**config.mk**
```make
export PLATFORM = ihp-sg13g2
export DESIGN_NAME = instr_encoder_flat
export DESIGN_NICKNAME = d
export VERILOG_FILES = /design/src/rtl/mips_isa_pkg.sv /design/src/rtl/instr_encoder_if.sv /design/src/rtl/instr_field_pack.sv /design/src/rtl/instr_encoder.sv /design/src/flat_wrapper.sv
export SDC_FILE = /design/constraint.sdc
export NUM_CORES = 1
export LEC_CHECK = 0
export BUFFER_PORTS_ARGS = -buffer_cell sg13g2_buf_2
export CORE_MARGIN = 25
export CORE_UTILIZATION = 58
export CTS_CLUSTER_SIZE = 7
export DETAILED_ROUTE_END_ITERATION = 6
export PLACE_DENSITY = 0.93
export SYNTH_ARGS = -nofsm -noshare
export SYNTH_HDL_FRONTEND = slang
export SYNTH_SLANG_ARGS = --single-unit
export TNS_END_PERCENT = 5
```
**constraint.sdc**
```tcl
create_clock -name clk -period 2.14 [get_ports clk]
set_input_delay 0.107 -clock clk [delete_from_list [all_inputs] [get_ports clk]]
set_output_delay 0.107 -clock clk [all_outputs]
set_load 0.005 [all_outputs]
```
**src/rtl/mips_isa_pkg.sv**
```systemverilog
// rtl/mips_isa_pkg.sv - MIPS-32 instruction kinds, opcodes and field widths
// Opcode constants are shared with the control unit's decode.
package mips_isa_pkg;

   localparam int OP_W    = 6;
   localparam int REG_W   = 5;
   localparam int FUNCT_W = 6;
   localparam int IMM_W   = 16;
   localparam int TGT_W   = 26;
   localparam int KIND_W  = 4;

   typedef enum logic [KIND_W-1:0] {
      KIND_R    = 4'd0,
      KIND_ADDI = 4'd1,
      KIND_SUBI = 4'd2,
      KIND_ANDI = 4'd3,
      KIND_BEQ  = 4'd4,
      KIND_BNE  = 4'd5,
      KIND_BGT  = 4'd6,
      KIND_BGE  = 4'd7,
      KIND_BLE  = 4'd8,
      KIND_LW   = 4'd9,
      KIND_SW   = 4'd10,
      KIND_J    = 4'd11
   } kind_e;

   localparam logic [OP_W-1:0] OP_R    = 6'b000000;
   localparam logic [OP_W-1:0] OP_ADDI = 6'b001000;
   localparam logic [OP_W-1:0] OP_SUBI = 6'b001001;
   localparam logic [OP_W-1:0] OP_ANDI = 6'b001100;
   localparam logic [OP_W-1:0] OP_BEQ  = 6'b000100;
   localparam logic [OP_W-1:0] OP_BNE  = 6'b000101;
   localparam logic [OP_W-1:0] OP_BGT  = 6'b000110;
   localparam logic [OP_W-1:0] OP_BGE  = 6'b000111;
   localparam logic [OP_W-1:0] OP_BLE  = 6'b001011;
   localparam logic [OP_W-1:0] OP_LW   = 6'b100011;
   localparam logic [OP_W-1:0] OP_SW   = 6'b101011;
   localparam logic [OP_W-1:0] OP_J    = 6'b000010;

   // Illegal kinds map to OP_R; callers flag them separately.
   function automatic logic [OP_W-1:0] opcode_of(input logic [KIND_W-1:0] kind);
      case (kind)
         KIND_ADDI: opcode_of = OP_ADDI;
         KIND_SUBI: opcode_of = OP_SUBI;
         KIND_ANDI: opcode_of = OP_ANDI;
         KIND_BEQ:  opcode_of = OP_BEQ;
         KIND_BNE:  opcode_of = OP_BNE;
         KIND_BGT:  opcode_of = OP_BGT;
         KIND_BGE:  opcode_of = OP_BGE;
         KIND_BLE:  opcode_of = OP_BLE;
         KIND_LW:   opcode_of = OP_LW;
         KIND_SW:   opcode_of = OP_SW;
         KIND_J:    opcode_of = OP_J;
         default:   opcode_of = OP_R;
      endcase
   endfunction

endpackage

```
**src/rtl/instr_encoder_if.sv**
```systemverilog
// rtl/instr_encoder_if.sv - instruction-in / word-out stream bundle
// master is the loader side, slave is the encoder.
interface instr_encoder_if;
   import mips_isa_pkg::*;

   logic                in_valid;
   logic                in_ready;
   logic [KIND_W-1:0]   in_kind;
   logic [REG_W-1:0]    in_rs;
   logic [REG_W-1:0]    in_rt;
   logic [REG_W-1:0]    in_rd;
   logic [REG_W-1:0]    in_shamt;
   logic [FUNCT_W-1:0]  in_funct;
   logic [IMM_W-1:0]    in_imm;
   logic [31:0]         in_target;
   logic                out_valid;
   logic                out_ready;
   logic [31:0]         out_addr;
   logic [31:0]         out_word;

   modport master (
      output in_valid, in_kind, in_rs, in_rt, in_rd, in_shamt, in_funct, in_imm, in_target,
      input  in_ready,
      input  out_valid, out_addr, out_word,
      output out_ready
   );

   modport slave (
      input  in_valid, in_kind, in_rs, in_rt, in_rd, in_shamt, in_funct, in_imm, in_target,
      output in_ready,
      output out_valid, out_addr, out_word,
      input  out_ready
   );

endinterface

```
**src/rtl/instr_field_pack.sv**
```systemverilog
// rtl/instr_field_pack.sv - combinational packing of kind + fields into a MIPS word
// Branch offset and jump target arrive already resolved.
module instr_field_pack
   import mips_isa_pkg::*;
(
   input  logic [KIND_W-1:0]  kind,
   input  logic [REG_W-1:0]   rs,
   input  logic [REG_W-1:0]   rt,
   input  logic [REG_W-1:0]   rd,
   input  logic [REG_W-1:0]   shamt,
   input  logic [FUNCT_W-1:0] funct,
   input  logic [IMM_W-1:0]   imm,
   input  logic [IMM_W-1:0]   off16,
   input  logic [TGT_W-1:0]   tgt26,
   output logic [31:0]        word,
   output logic               illegal
);

   logic [OP_W-1:0] op;

   assign op = opcode_of(kind);

   always_comb begin
      word    = '0;
      illegal = 1'b0;
      case (kind)
         KIND_R:
            word = {OP_R, rs, rt, rd, shamt, funct};
         KIND_ADDI, KIND_SUBI, KIND_ANDI, KIND_LW, KIND_SW:
            word = {op, rs, rt, imm};
         KIND_BEQ, KIND_BNE, KIND_BGT, KIND_BGE, KIND_BLE:
            word = {op, rs, rt, off16};
         KIND_J:
            word = {op, tgt26};
         default:
            illegal = 1'b1;
      endcase
   end

endmodule

```
**src/rtl/instr_encoder.sv**
```systemverilog
// rtl/instr_encoder.sv - MIPS-32 instruction encoder with PC tracking
// ENC_BRANCH_RESOLVE_EN: resolve absolute branch/jump targets with range checks.
module instr_encoder
   import mips_isa_pkg::*;
#(
   parameter logic [31:0] BASE_ADDR = 32'h0000_0000,
   parameter int          CNT_W     = 16
)(
   input  logic              clk,
   input  logic              rst_n,
   input  logic              clear_pc,
   instr_encoder_if.slave    bus,
   output logic              err_illegal,
   output logic              err_range,
   output logic [CNT_W-1:0]  word_count
);

   logic [31:0]      pc;
   logic [IMM_W-1:0] off16;
   logic [TGT_W-1:0] tgt26;
   logic             range_err;
   logic             illegal;
   logic [31:0]      packed_word;
   logic             accept;

   assign bus.in_ready = (!bus.out_valid || bus.out_ready) && !clear_pc;
   assign accept       = bus.in_valid && bus.in_ready;

`ifdef ENC_BRANCH_RESOLVE_EN
   logic [31:0] pc_next4;
   logic [31:0] off32;
   logic        is_branch;
   logic        is_jump;
   logic        misaligned;

   assign pc_next4   = pc + 32'd4;
   assign off32      = $signed(bus.in_target - pc_next4) >>> 2;
   assign is_branch  = bus.in_kind inside {KIND_BEQ, KIND_BNE, KIND_BGT, KIND_BGE, KIND_BLE};
   assign is_jump    = (bus.in_kind == KIND_J);
   assign misaligned = |bus.in_target[1:0];
   assign off16      = off32[15:0];
   assign tgt26      = bus.in_target[27:2];

   // Offset fits in 16 bits only when bits 31:15 are a pure sign extension.
   always_comb begin
      range_err = 1'b0;
      if (is_branch)
         range_err = misaligned || !((&off32[31:15]) || !(|off32[31:15]));
      else if (is_jump)
         range_err = misaligned || (bus.in_target[31:28] != pc_next4[31:28]);
   end
`else
   assign off16     = bus.in_imm;
   assign tgt26     = bus.in_target[25:0];
   assign range_err = 1'b0;
`endif

   instr_field_pack u_pack (
      .kind    (bus.in_kind),
      .rs      (bus.in_rs),
      .rt      (bus.in_rt),
      .rd      (bus.in_rd),
      .shamt   (bus.in_shamt),
      .funct   (bus.in_funct),
      .imm     (bus.in_imm),
      .off16   (off16),
      .tgt26   (tgt26),
      .word    (packed_word),
      .illegal (illegal)
   );

   always_ff @(posedge clk) begin
      if (!rst_n) begin
         pc            <= BASE_ADDR;
         word_count    <= '0;
         bus.out_valid <= 1'b0;
         bus.out_addr  <= '0;
         bus.out_word  <= '0;
         err_illegal   <= 1'b0;
         err_range     <= 1'b0;
      end else begin
         err_illegal <= accept && illegal;
         err_range   <= accept && !illegal && range_err;

         if (clear_pc) begin
            pc         <= BASE_ADDR;
            word_count <= '0;
         end

         if (bus.out_valid && bus.out_ready)
            bus.out_valid <= 1'b0;

         // Dropped accepts fall through, so a same-cycle transfer still clears out_valid.
         if (accept && !illegal && !range_err) begin
            bus.out_valid <= 1'b1;
            bus.out_addr  <= pc;
            bus.out_word  <= packed_word;
            pc            <= pc + 32'd4;
            if (word_count != '1)
               word_count <= word_count + CNT_W'(1);
         end
      end
   end

endmodule

```
**src/flat_wrapper.sv**
```systemverilog
// flat-port wrapper written by rule: the top's interface ports become plain ports
module instr_encoder_flat import mips_isa_pkg::*;
#(
   parameter logic [31:0] BASE_ADDR = 32'h0000_0000,
   parameter int          CNT_W     = 16
)
  (clk, rst_n, clear_pc, err_illegal, err_range, word_count, bus_in_valid, bus_in_kind, bus_in_rs, bus_in_rt, bus_in_rd, bus_in_shamt, bus_in_funct, bus_in_imm, bus_in_target, bus_in_ready, bus_out_valid, bus_out_addr, bus_out_word, bus_out_ready);
  instr_encoder_if bus_i ();
  input  logic clk;
  input  logic rst_n;
  input  logic clear_pc;
  output logic err_illegal;
  output logic err_range;
  output logic [CNT_W-1:0] word_count;
  input wire logic [$bits(bus_i.in_valid)-1:0] bus_in_valid;
  input wire logic [$bits(bus_i.in_kind)-1:0] bus_in_kind;
  input wire logic [$bits(bus_i.in_rs)-1:0] bus_in_rs;
  input wire logic [$bits(bus_i.in_rt)-1:0] bus_in_rt;
  input wire logic [$bits(bus_i.in_rd)-1:0] bus_in_rd;
  input wire logic [$bits(bus_i.in_shamt)-1:0] bus_in_shamt;
  input wire logic [$bits(bus_i.in_funct)-1:0] bus_in_funct;
  input wire logic [$bits(bus_i.in_imm)-1:0] bus_in_imm;
  input wire logic [$bits(bus_i.in_target)-1:0] bus_in_target;
  output wire logic [$bits(bus_i.in_ready)-1:0] bus_in_ready;
  output wire logic [$bits(bus_i.out_valid)-1:0] bus_out_valid;
  output wire logic [$bits(bus_i.out_addr)-1:0] bus_out_addr;
  output wire logic [$bits(bus_i.out_word)-1:0] bus_out_word;
  input wire logic [$bits(bus_i.out_ready)-1:0] bus_out_ready;
  assign bus_i.in_valid = bus_in_valid;
  assign bus_i.in_kind = bus_in_kind;
  assign bus_i.in_rs = bus_in_rs;
  assign bus_i.in_rt = bus_in_rt;
  assign bus_i.in_rd = bus_in_rd;
  assign bus_i.in_shamt = bus_in_shamt;
  assign bus_i.in_funct = bus_in_funct;
  assign bus_i.in_imm = bus_in_imm;
  assign bus_i.in_target = bus_in_target;
  assign bus_in_ready = bus_i.in_ready;
  assign bus_out_valid = bus_i.out_valid;
  assign bus_out_addr = bus_i.out_addr;
  assign bus_out_word = bus_i.out_word;
  assign bus_i.out_ready = bus_out_ready;
  instr_encoder #(.BASE_ADDR(BASE_ADDR), .CNT_W(CNT_W)) u_core (.clk(clk), .rst_n(rst_n), .clear_pc(clear_pc), .bus(bus_i), .err_illegal(err_illegal), .err_range(err_range), .word_count(word_count));
endmodule
```
## Word level (Yosys, flattened, before mapping)

Memory sizes are Yosys's and may differ from the RTL's.
Index checks and enable logic that the tools add are counted.

| cells by class | value |
|---|---|
| add/subtract/negate cells | 2 |
| equality and inequality tests | 12 |
| multiplexer cells | 9 |
| reduce and logical (&&, ||, !) cells | 13 |

Operator list:

| cell | count |
|---|---|
| 32-bit one-hot mux with 3 select lines | 1 |
| 32-bit two-way mux | 2 |
| 16-bit two-way mux | 3 |
| 32-bit by 3-bit adder with 32-bit output (second input constant) | 1 |
| 16-bit by 1-bit adder with 16-bit output (second input constant) | 1 |
| 4-bit by 3-bit equality test with 1-bit output (second input constant) | 4 |
| 4-bit equality test (second input constant) | 4 |
| 16-bit inequality test (second input constant) | 1 |
| 12-bit OR reduction | 1 |
| 10-bit OR reduction | 1 |
| 4-bit by 2-bit equality test with 1-bit output (second input constant) | 2 |
| 1-bit logical AND | 5 |
| 4-bit by 1-bit equality test with 1-bit output (second input constant) | 1 |
| 4-bit logical NOT | 1 |
| 2-bit nonzero test | 2 |
| 1-bit two-way mux | 3 |
| 1-bit logical NOT | 2 |
| 1-bit logical OR | 1 |

| word-level totals | value |
|---|---|
| register bits | 114 |
| bits in read-only memories | 80 |
| input bits | 83 |
| output and inout port bits | 84 |
| logic and storage cells | 43 |
| memories kept | 1 |

Memory list:

| name | words | width | read ports | clocked after Yosys merged registers in | write ports | RTL line | text |
|---|---|---|---|---|---|---|---|
| (name not given) | 16 | 5 | 1 | 0 | 0 | mips_isa_pkg.sv:42 | `case (kind)` |

## Logic depth before layout (Yosys ltp)

Gate-level depths: netlist (run 1).

| depth | value |
|---|---|
| depth after elaboration | 6 |
| gate-level depth with buffers | 8 |
| mapped depth without buffers | 5 |

## Modules after synthesis

A second synthesis (run 1) with hierarchy kept.

| unflattened totals | value |
|---|---|
| cells, all modules | 558 |
| area, all modules | 10286.1 µm² |

By module, submodules not included:

| module | times used | cells an instance | area an instance (µm²) | seq. area each (µm²) |
|---|---|---|---|---|
| instr_encoder | 1 | 454 | 9199.0 | 5388.8 |
| instr_field_pack | 1 | 104 | 1087.1 | 0.0 |

## Worst setup path before layout (run 1)

OpenSTA, ideal clock, no wires.

| path | value |
|---|---|
| path kind | register -> register |
| start | register u_core.pc[9] |
| end | register u_core.pc[31] |
| setup time | 118 ps |
| arrival | 1170 ps |
| data required time | 2022 ps |
| path slack | 852 ps |
| cell stages (with the launch flop) | 8 |
| buffers on the path | 2 |
| period minus slack after synthesis | 1288 ps |
| cells stage by stage | dfrbpq_1 buf_8 nand4_1 or4_1 buf_4 nor4_2 nand3_1 mux2_1 |

| between the ends | value |
|---|---|
| longest elaborated chain between the ends | 2 |

Ends and longest elaborated chain:

| item | RTL line | text |
|---|---|---|
| start: declaration | instr_encoder.sv:18 | `logic [31:0] pc;` |
| start signal: assignment | instr_encoder.sv:98 | `pc <= pc + 32'd4;` |
| 32-bit by 3-bit adder with 32-bit output | instr_encoder.sv:98 |  |
| 32-bit two-way mux | instr_encoder.sv:94 | `if (accept && !illegal && !range_err) begin` |

No other way between the ends.
A chain may end at the register's enable or synchronous reset.

## Worst setup path in the final report (run 1)

| path | value |
|---|---|
| start | input bus_in_kind[3] |
| end | register, netlist name u_core.bus.out_word[12] |

| between the ends | value |
|---|---|
| longest elaborated chain between the ends | 3 |
| elaborated cells between the ends (all ways) | 16 |
| those cells by class | 11 x eq/ne; 1 x mux; 4 x reduce/logical |

Ends and longest elaborated chain:

| item | RTL line | text |
|---|---|---|
| start: declaration | flat_wrapper.sv:16 | `input wire logic [$bits(bus_i.in_kind)-1:0] bus_in_kind;` |
| 4-bit by 3-bit equality test with 1-bit output, or another cell as far along | instr_field_pack.sv:26 | `case (kind)` |
| 10-bit OR reduction (no line) or 12-bit OR reduction (tied branches) | -- |  |
| 32-bit one-hot mux with 3 select lines or 1-bit logical AND (tied branches) | -- |  |

Several ways; a longest one is shown, not always the timed one.

==> results.md, run 1 <==
- Min-Delay Path Class: input pin to flop
- Area Growth Syn to Fin: 27.7%
- Post-route ant nets: 0
- First-pass GRT wire length: 38,900 um
- Data arrival, critical path: 1.87 ns
- I/O Buffers: 156
- Die Ht: 183 um
- PD cells: 317 mW/mm^2
- Metal2 wire length: 12,700 um
- YS warnings: 1
- Maximum vdd drop: 3520 uV
- Worst hold start: bus_in_rt[1]
- TNS Setup: 0 ns
- Max-capacitance violation count: 0
- Most common cell after layout, fill and taps aside: buf_2
- Startpoint Class: input pin
- Placer Congestion: 0.621
- Initial core utilization: 0.602
- Worst R2R Path Depth: 6
- Failing checks: fanout limit
- DRC: 0
- Worst reg2reg startpoint: u_core.word_count[0]
- Status: complete, but fails checks
- Cell Area, Synth: 0.0102 sq mm
- Drt wl/cell: 27.3 um
- CTS buffer count: 17
- Number of well taps: 0
- Avg Cell Area, Syn: 16.2 sq um
- Largest net degree at the start of global routing: 17
- DR WL Metal4: 1850 um
- Critical path buffer and inverter count: 5
- Leakage dissipation: 325 nW
- Antenna violations before repair: 0
- Worst r2r dst: u_core.word_count[2]
- Share of cells above drive strength 1: 0.193
- First-pass DRT Iterations: 5
- Final Non-Filler Cells: 931
- Dpl cells: 891
- Final setup vio count: 0
- Hold Path End: u_core.bus.out_word[17]
- Global route overflow: 0
- Register area share after synthesis: 0.521
- Critical path endpoint category: flop
- TritonCTS Sinks: 109
- Die Area: 0.0335 sq mm
- CP top delay family: buffers and inverters
- RSZ-0062 raised after global routing: no
- Yosys cell types: 34
- Clk slew on worst S/H paths: 0.04 ns
- Fmax: 597 MHz
- Worst-path fanout max: 8
- Clock skew: 0.00868 ns
- Via-to-Cell Ratio: 6.06
- H-tree depth: 4
- Final Hold Viols: 0
- Worst-case hold slack: 0.0138 ns
- Least-Margin Pin Slew: 0.471 ns
- Synthesized instance count: 633
- Cell Rows: 34
- Die W: 183 um
- Critical Path Max Stage Delay: 0.37 ns
- Cells along the critical path: dlygate4sd3_1, buf_2, buf_1, nor3_1, nor2b_1, a21oi_1, buf_1, buf_1, nand2_1, a21oi_1
- CP dominant cell by count: buf_1
- Nets: 1,013
- DR WL Metal3: 10,800 um
- #FFs+latches synth: 109
- DRT Wirelength: 25,400 um
- Fillers: 719
- R2r setup slk: 0.53 ns
- DR iter-0 viols: 544
- Critical path class: input pin to flop
- Post-synth top flop: dfrbpq_1
- Min Tclk post-route: 1.67 ns
- Vias in the first global route: 5,492
- Max-fanout violation count: 1
- Clock buffer depth: 2
- Root Driver: buf_4
- TritonCTS clock tree: built
- N_diodes: 0
- Hold path depth: 3
- Core ar.: 0.0170 sq mm
- GR Util All Layers: 0.102
- Max_slew headroom: 0.812
- Required @ worst endpoint: 2.33 ns
- Most frequent cells in the layout: 157 x buf_2, 109 x dfrbpq_1, 109 x tiehi, 104 x nand2_1, 64 x a21oi_1
- Final period utilization: 0.782
- Clk Latency, worst-skew pair: 0.33 ns
- Final Slew Violations: 0
- Final HPWL DP: 19,800 um
- Slowest library cell on the worst path: dlygate4sd3_1
- Vias: 5,640
- Num ports: 167
- Top layer in use: Metal5
## cell type report
cell class              instances  area [sq um]  area share
clock buffers                  17           392      0.0300
clock inverters                 3          16.3     0.00125
inverters                      14          76.2     0.00582
multi-input cells             447          4320       0.330
flip-flops and latches        109          5340       0.408
tie cells                     113           820      0.0627
repair buffers                228          2120       0.162
## registers in the layout, indices dropped and copies added (netlist names)
signal,flops
u_core.bus.out_valid,1
u_core.err_illegal,1
u_core.bus.out_word,31
u_core.bus.out_addr,30
u_core.pc,30
u_core.word_count,16
## worst reg2reg max path: stages, from the launching register on
cell and delay (ns):
dfrbpq_1 0.22, buf_1 0.14, and4_1 0.19, nand4_1 0.30, nor3_2 0.31, nand2_1 0.20, a21oi_1 0.11
## cell usage after synthesis, drive strengths merged (8+ instances only)
cell | n | area share
dfrbpq | 109 | 0.52
nand2 | 104 | 0.074
a21oi | 64 | 0.057
buf | 61 | 0.049
nor2 | 51 | 0.036
o21ai | 34 | 0.030
a221oi | 31 | 0.044
nor3 | 28 | 0.026
nand3 | 26 | 0.023
nand4 | 21 | 0.022
and2 | 16 | 0.014
inv | 14 | 0.0074
xor2 | 13 | 0.018
nor4 | 10 | 0.014
a21o | 8 | 0.0099
mux2 | 8 | 0.014
## how the worst max path moves through the flow
stage,startpoint,to,slack [ns],cells past startpoint
after CTS,u_core.word_count[0],u_core.word_count[2],0.56,6
after global routing,bus_in_kind[3],u_core.bus.out_word[12],0.36,10
final,bus_in_kind[3],u_core.bus.out_word[12],0.47,10
after floorplan,u_core.pc[9],u_core.pc[31],0.85,7
after detailed placement,u_core.word_count[0],u_core.word_count[2],0.59,6
after global placement,clear_pc,u_core.word_count[4],0.64,9
## report_power, final
part	internal (W)	switching, W	total (W)
registers	0.00280	0.0000154	0.00282
logic	0.000118	0.000173	0.000291
clock network	0.000568	0.000470	0.00104
total	0.00349	0.000658	0.00414
## cell families (layout without fill, tap and decap cells)
| group | after synthesis | in the layout | synth area share |
|---|---|---|---|
| AO/OA/AOI/OAI | 139 | 139 | 0.143 |
| XOR/XNOR | 19 | 19 | 0.0269 |
| buffers and inverters | 75 | 262 | 0.0563 |
| flip-flops | 109 | 109 | 0.521 |
| multiplexers | 8 | 8 | 0.0142 |
| other | 2 | 113 | 0.00142 |
| AND/OR/NAND/NOR | 281 | 281 | 0.238 |
## per-stage QoR
step	setup WS, ns	utilization	power [W]	cell area [sq um]
floorplan	0.852	-	0.00298	11100
global placement	0.635	0.725	0.00309	12300
detailed placement	0.591	0.725	0.00310	12300
CTS	0.561	0.767	0.00415	13100
global route	0.361	0.768	0.00426	13100
finish	0.466	0.768	0.00414	13100
## layer usage
layer | vias up | global-route usage
Metal1 | 2780 | -
Metal2 | 2543 | 0.264
Metal3 | 307 | 0.151
Metal4 | 10 | 0.00749
Metal5 | - | 0
## timing repair
action,CTS,global route
endpoints found under the hold margin,19,1
hold buffers,19,1
resized for setup,0,0
setup buffers,0,0
(Power assumes the default switching activity.)
==> run 2: changes to the inputs <==
--- a/config.mk
+++ b/config.mk
@@ -7,10 +7,10 @@
 export LEC_CHECK = 0
 export BUFFER_PORTS_ARGS = -buffer_cell sg13g2_buf_2
 export CORE_MARGIN = 25
-export CORE_UTILIZATION = 58
+export CORE_UTILIZATION = 48
 export CTS_CLUSTER_SIZE = 7
 export DETAILED_ROUTE_END_ITERATION = 6
-export PLACE_DENSITY = 0.93
+export PLACE_DENSITY = 0.83
 export SYNTH_ARGS = -nofsm -noshare
 export SYNTH_HDL_FRONTEND = slang
 export SYNTH_SLANG_ARGS = --single-unit
==> constraint.sdc (replaced) <==
create_clock -name clk -period 1.5 [get_ports clk]
set_input_delay 0.075 -clock clk [delete_from_list [all_inputs] [get_ports clk]]
set_output_delay 0.075 -clock clk [all_outputs]
set_load 0.005 [all_outputs]
==> run 2 against run 1 <==
  * Non-clock buffer count is 15 higher
  * Critical path type is now flop to flop
  * Clock skew is 0.0024 ns lower
  * Clock power is 130% higher
  * Worst hold slack better by 0.0055 ns
  * First-iteration DRC count is 34% lower
  * Largest power group unchanged
  * Utilization is 12 points lower
  * The flow still finishes with violations (fanout limit)
  * Combinational power is 40% higher
  * Largest cell class unchanged
  * Worst setup slack worse by 0.33 ns
==> results.md, run 2 (synthesized netlist as in run 1, its figures left out) <==
- DRC: 0 (unchanged)
- Clock buffer depth: 2 (unchanged)
- Dpl cells: 910 (+2.1%)
- N_diodes: 0 (unchanged)
- Final Non-Filler Cells: 946 (+1.6%)
- Data arrival, critical path: 1.54 ns (-0.33 ns)
- End point of the critical path: u_core.pc[27]
- DR iter-0 viols: 357 (-34%)
- Worst r2r dst: u_core.pc[27]
- Worst-case hold slack: 0.0193 ns (+0.00554 ns)
- First-pass DRT Iterations: 5 (unchanged)
- Final Slew Violations: 0 (unchanged)
- Number of well taps: 0 (unchanged)
- Largest register FFs: 31 (unchanged)
- Final WS setup: 0.136 ns (-0.331 ns)
- Vias in the first global route: 5,372 (-2.2%)
- Root Driver: buf_8
- TNS Setup: 0 ns (unchanged)
- TritonCTS Sinks: 109 (unchanged)
- DP Worst Slack: 0.146 ns (-0.446 ns)
- Most common cell after layout, fill and taps aside: buf_2
- Placer Congestion: 0.531 (-15%)
- GR Util All Layers: 0.0841 (-0.0182)
- Via-to-Cell Ratio: 5.66 (-6.6%)
- Initial core utilization: 0.491 (-0.111)
- Nets: 1,028 (+1.5%)
- Largest regs: u_core.bus.out_word: 31 flops, u_core.bus.out_addr: 30 flops, u_core.pc: 30 flops
- Crit path from: u_core.pc[11]
- Required @ worst endpoint: 1.67 ns (-0.66 ns)
- Fmax: 733 MHz
- PD cells: 505 mW/mm^2 (+59%)
- Final Hold Viols: 0 (unchanged)
- Startpoint Class: flop
- Status: complete, but fails checks
- Final core occ: 0.648 (-0.120)
- Top reg by flops: u_core.bus.out_word
- Core ar.: 0.0209 sq mm (+23%)
- Die Area: 0.0385 sq mm (+15%)
- Worst reg2reg startpoint: u_core.pc[11]
- CTS buffer count: 17 (unchanged)
- Worst R2R Path Depth: 6 (unchanged)
- Min Tclk post-route: 1.36 ns
- Global route overflow: 0 (unchanged)
- Leakage dissipation: 533 nW (+64%)
- Die W: 196 um (+7.2%)
- Max-capacitance violation count: 0 (unchanged)
- Cell Rows: 38 (+12%)
- H-tree depth: 4 (unchanged)
- Die Ht: 196 um (+7.2%)
- DRT Wirelength: 24,400 um (-4.1%)
- Final HPWL DP: 19,200 um (-2.9%)
- Max_slew headroom: 0.845 (+0.0329)
- Clk slew on worst S/H paths: 0.03 ns (about the same)
- Share of cells above drive strength 1: 0.199 (+0.00539)
- Min-Delay Path Class: input pin to flop
- Vias: 5,350 (-5.1%)
- Final period utilization: 0.910
- Clock skew: 0.00631 ns (-0.00237 ns)
- R2r setup slk: 0.14 ns (-0.39 ns)
- Num ports: 167 (unchanged)
- Area Growth Syn to Fin: 32.1%
- Largest net degree at the start of global routing: 17 (unchanged)
- RSZ-0062 raised after global routing: no
- Most frequent cells in the layout: 164 x buf_2, 109 x dfrbpq_1, 109 x tiehi, 104 x nand2_1, 64 x a21oi_1
- Critical path endpoint category: flop
- First-pass GRT wire length: 37,000 um (-5.0%)
- Drt wl/cell: 25.7 um (-5.6%)
- TritonCTS clock tree: built
- Maximum vdd drop: 11,700 uV (+230%)
- Final setup vio count: 0 (unchanged)
- Least-Margin Pin Slew: 0.389 ns (-0.0825 ns)
- Max-fanout violation count: 1 (unchanged)
- Total setup buffers inserted after CTS: 0 (unchanged)
- Worst-path fanout max: 6 (-2)
- Post-route ant nets: 0 (unchanged)
- I/O Buffers: 156 (unchanged)
- Critical path class: flop to flop
- Clk Latency, worst-skew pair: 0.30 ns (-0.03 ns)
- Failing checks: fanout limit
- Antenna violations before repair: 0 (unchanged)
-- run 2: cell count changes in the layout (fill, tap and decap cells not counted) --
cell / before / now
buf_16: 0 / 16
buf_8: 16 / 2
buf_1: 51 / 62
buf_2: 157 / 164
dlygate4sd3_1: 20 / 16
buf_4: 1 / 0
-- run 2: worst min-delay path by stage --
stage,start,endpoint,slack (ns),depth (start not counted)
2_1_floorplan,bus_in_imm[0],u_core.bus.out_word[0],0.18,2
3_3_place_gp,bus_in_imm[3],u_core.bus.out_word[3],0.24,3
3_5_place_dp,bus_in_imm[12],u_core.bus.out_word[12],0.24,3
4_1_cts,bus_in_target[20],u_core.bus.out_word[20],0.004,3
5_1_grt,bus_in_target[20],u_core.bus.out_word[20],0.02,3
6_report,bus_in_kind[3],u_core.err_illegal,0.02,3
-- run 2: power breakdown --
group	internal, W	total (W)	switching (W)
Sequential	0.00400	0.00402	0.0000187
Combinational	0.000170	0.000408	0.000238
Clock	0.00160	0.00241	0.000807
Total	0.00577	0.00684	0.00106
-- run 2: what timing repair did --
action / in CTS / in global routing
hold buffers: 16 / 0
endpoints found under the setup margin: 0 / 0
endpoints found under the hold margin: 16 / 0
gates resized for setup: 0 / 0
-- run 2: metrics by stage --
stage	power [W]	area, sq um
6_report	0.00684	13500
5_1_grt	0.00702	13500
4_1_cts	0.00688	13500
3_5_place_dp	0.00443	12500
3_3_place_gp	0.00442	12500
2_1_floorplan	0.00425	11100
-- run 2: metal layers --
metal | global-route usage | part of all wire | wire length (um)
Metal2 | 0.227 | 0.56 | 13600
Metal3 | 0.120 | 0.40 | 9670
Metal4 | 0.00126 | 0.045 | 1090
Metal5 | 0 | 0 | 0
-- run 2: layout make-up --
cell class,count,area (sq um)
inverter,14,76.2
fill,1079,7350
timing repair buffer,243,2220
sequential,109,5340
clock inverter,3,16.3
multi-input combinational,447,4320
tie,113,820
clock buffer,17,749
-- run 2: critical path: stages (launching register included) --
cell	delay, ns
dfrbpq_1	0.22
nand4_1	0.26
nor4_2	0.27
buf_2	0.17
nand4_1	0.14
xor2_1	0.13
nor2_1	0.06
==> run 3: changes to the inputs <==
--- a/config.mk
+++ b/config.mk
@@ -10,7 +10,7 @@
 export CORE_UTILIZATION = 48
 export CTS_CLUSTER_SIZE = 7
 export DETAILED_ROUTE_END_ITERATION = 6
-export PLACE_DENSITY = 0.83
+export PLACE_DENSITY = 0.82
 export SYNTH_ARGS = -nofsm -noshare
 export SYNTH_HDL_FRONTEND = slang
 export SYNTH_SLANG_ARGS = --single-unit
==> run 3 against run 2 <==
  * The run still ends with fanout limit unresolved
  * First-iteration DRC count is 3.4% higher
  * Sequential share of layout area fell by 0.11 points
  * Utilization rose by 0.18 points
  * Via count grew 1.9%
  * Worst hold slack improved by 0.0096 ns
  * Combinational power about the same
  * Power about the same
  * Largest power group unchanged
  * Sequential power hardly changed
==> results.md, run 3 (synthesized netlist as in run 1, its figures left out) <==
- Metal2 wire length: 13,100 um (-3.5%)
- Critical path class: flop to flop
- Hold path depth: 3 (unchanged)
- Worst hold start: bus_in_target[20]
- Initial core utilization: 0.491 (unchanged)
- Via-to-Cell Ratio: 5.73 (+1.4%)
- CTS buffer count: 17 (unchanged)
- I/O Buffers: 156 (unchanged)
- Nets: 1,033 (+0.49%)
- Most common cell after layout, fill and taps aside: buf_2
- Largest regs: u_core.bus.out_word: 31 flops, u_core.bus.out_addr: 30 flops, u_core.pc: 30 flops
- Share of cells above drive strength 1: 0.193 (-0.00525)
- Most frequent cells in the layout: 160 x buf_2, 109 x dfrbpq_1, 109 x tiehi, 104 x nand2_1, 69 x buf_1
- Max-capacitance violation count: 0 (unchanged)
- Max-fanout violation count: 1 (unchanged)
- DR iter-0 viols: 369 (+3.4%)
- Leakage dissipation: 537 nW (+0.62%)
- Final period utilization: 0.928 (+0.0183)
- First-pass DRT Iterations: 5 (unchanged)
- Clock skew: 0.00232 ns (-0.00399 ns)
- Metal4 Use GR: 0 (-0.00126)
- Metal2 usage: 0.222 (-0.00503)
- Status: complete, but fails checks
- Vias: 5,453 (+1.9%)
- Drt wl/cell: 25.4 um (-1.4%)
- Most used routing layer: Metal2
- Vias in the first global route: 5,394 (+0.41%)
- Final Slew Violations: 0 (unchanged)
- First-pass GRT wire length: 36,600 um (-0.88%)
- Hold Path End: u_core.bus.out_word[20]
- Die Area: 0.0385 sq mm (unchanged)
- H-tree depth: 4 (unchanged)
- DRC: 0 (unchanged)
- Final Hold Viols: 0 (unchanged)
- TritonCTS Sinks: 109 (unchanged)
- Final HPWL DP: 19,100 um (-0.48%)
- TritonCTS clock tree: built
- Post-route ant nets: 0 (unchanged)
- TNS Setup: 0 ns (unchanged)
- Min-Delay Path Class: input pin to flop
- Required @ worst endpoint: 1.68 ns (about the same)
- GR Util All Layers: 0.0833 (-0.000804)
- PD cells: 504 mW/mm^2 (-0.29%)
- Max_slew headroom: 0.863 (+0.0180)
- Cell Rows: 38 (unchanged)
- Min Tclk post-route: 1.39 ns (+0.0274 ns)
- Data arrival, critical path: 1.57 ns (+0.03 ns)
- RSZ-0062 raised after global routing: no
- Clk slew on worst S/H paths: 0.03 ns (about the same)
- Die W: 196 um (unchanged)
- Antenna violations before repair: 0 (unchanged)
- DR WL Metal4: 1170 um (+7.0%)
- Worst R2R Path Depth: 7 (+1)
- Number of well taps: 0 (unchanged)
- Placer Congestion: 0.540 (+1.7%)
- Failing checks: fanout limit
- DR WL Metal3: 9860 um (+1.9%)
- Maximum vdd drop: 6310 uV (-46%)
- Die Ht: 196 um (unchanged)
- DRT Wirelength: 24,100 um (-0.87%)
- R2r setup slk: 0.11 ns (-0.03 ns)
- Core ar.: 0.0209 sq mm (unchanged)
- Final setup vio count: 0 (unchanged)
- Metal3 Track Usage GR: 0.122 (+0.00205)
- Least-Margin Pin Slew: 0.344 ns (-0.0451 ns)
- Clock buffer depth: 2 (unchanged)
- Critical path endpoint category: flop
- Area Growth Syn to Fin: 32.5%
- Startpoint Class: flop
- Worst reg2reg startpoint: u_core.bus.out_valid
- Num ports: 167 (unchanged)
- Worst-path fanout max: 8 (+2)
- Top reg by flops: u_core.bus.out_word
- Largest register FFs: 31 (unchanged)
- Largest net degree at the start of global routing: 17 (unchanged)
- Fmax: 719 MHz (-2.0%)
- Worst-case hold slack: 0.0290 ns (+0.00965 ns)
- Global route overflow: 0 (unchanged)
- Worst r2r dst: u_core.bus.out_word[16]
- N_diodes: 0 (unchanged)
- Clk Latency, worst-skew pair: 0.30 ns (about the same)
- Root Driver: buf_8
## run 3: worst max path at each step
stage	start	to	slack [ns]
after CTS	u_core.pc[11]	u_core.pc[31]	0.08
after floorplan	u_core.pc[9]	u_core.pc[31]	0.21
after global routing	u_core.bus.out_valid	u_core.pc[19]	0.01
after global placement	u_core.pc[11]	u_core.pc[31]	0.19
final	u_core.bus.out_valid	u_core.bus.out_word[16]	0.11
after detailed placement	u_core.pc[11]	u_core.pc[31]	0.12
## run 3: repair_timing
item,4_1_cts,5_1_grt
hold buffers,18,0
endpoints found under the hold margin,17,0
resized for setup,0,0
endpoints found under the setup margin,0,2
setup buffers,0,2
## run 3: where the power goes
group / total, W / switching, W / internal (W)
registers: 0.00402 / 0.0000202 / 0.00400
logic: 0.000406 / 0.000236 / 0.000169
clock network: 0.00241 / 0.000807 / 0.00160
## run 3: metrics by stage
step / setup slack [ns] / cells / util / power (W) / instance area [sq um]
5_1_grt: 0.0146 / 951 / 0.650 / 0.00702 / 13600
6_report: 0.108 / 951 / 0.650 / 0.00684 / 13600
4_1_cts: 0.0792 / 949 / 0.649 / 0.00687 / 13600
3_5_place_dp: 0.122 / 911 / 0.599 / 0.00443 / 12500
2_1_floorplan: 0.212 / 744 / - / 0.00425 / 11100
3_3_place_gp: 0.189 / 911 / 0.599 / 0.00442 / 12500
## run 3: area by class of cell
cell class	instances	area, sq um
fillers	1044	7310
multi-input cells	447	4320
clock inverters	3	16.3
tie cells	113	820
repair buffers	248	2260
clock buffers	17	749
flip-flops and latches	109	5340
inverters	14	76.2
## run 3: metal layers
layer | part of all wire | vias up
Metal3 | 0.41 | 170
Metal5 | 0 | -
Metal1 | - | 2820
Metal4 | 0.048 | 0
Metal2 | 0.54 | 2463
## run 3: critical path, stage by stage, from the launching register on
cell and delay, ns:
dfrbpq_1 0.18, nand2b_1 0.06, nand4_1 0.15, buf_1 0.19, buf_1 0.17, a221oi_1 0.10, dlygate4sd3_1 0.40, nor3_1 0.03
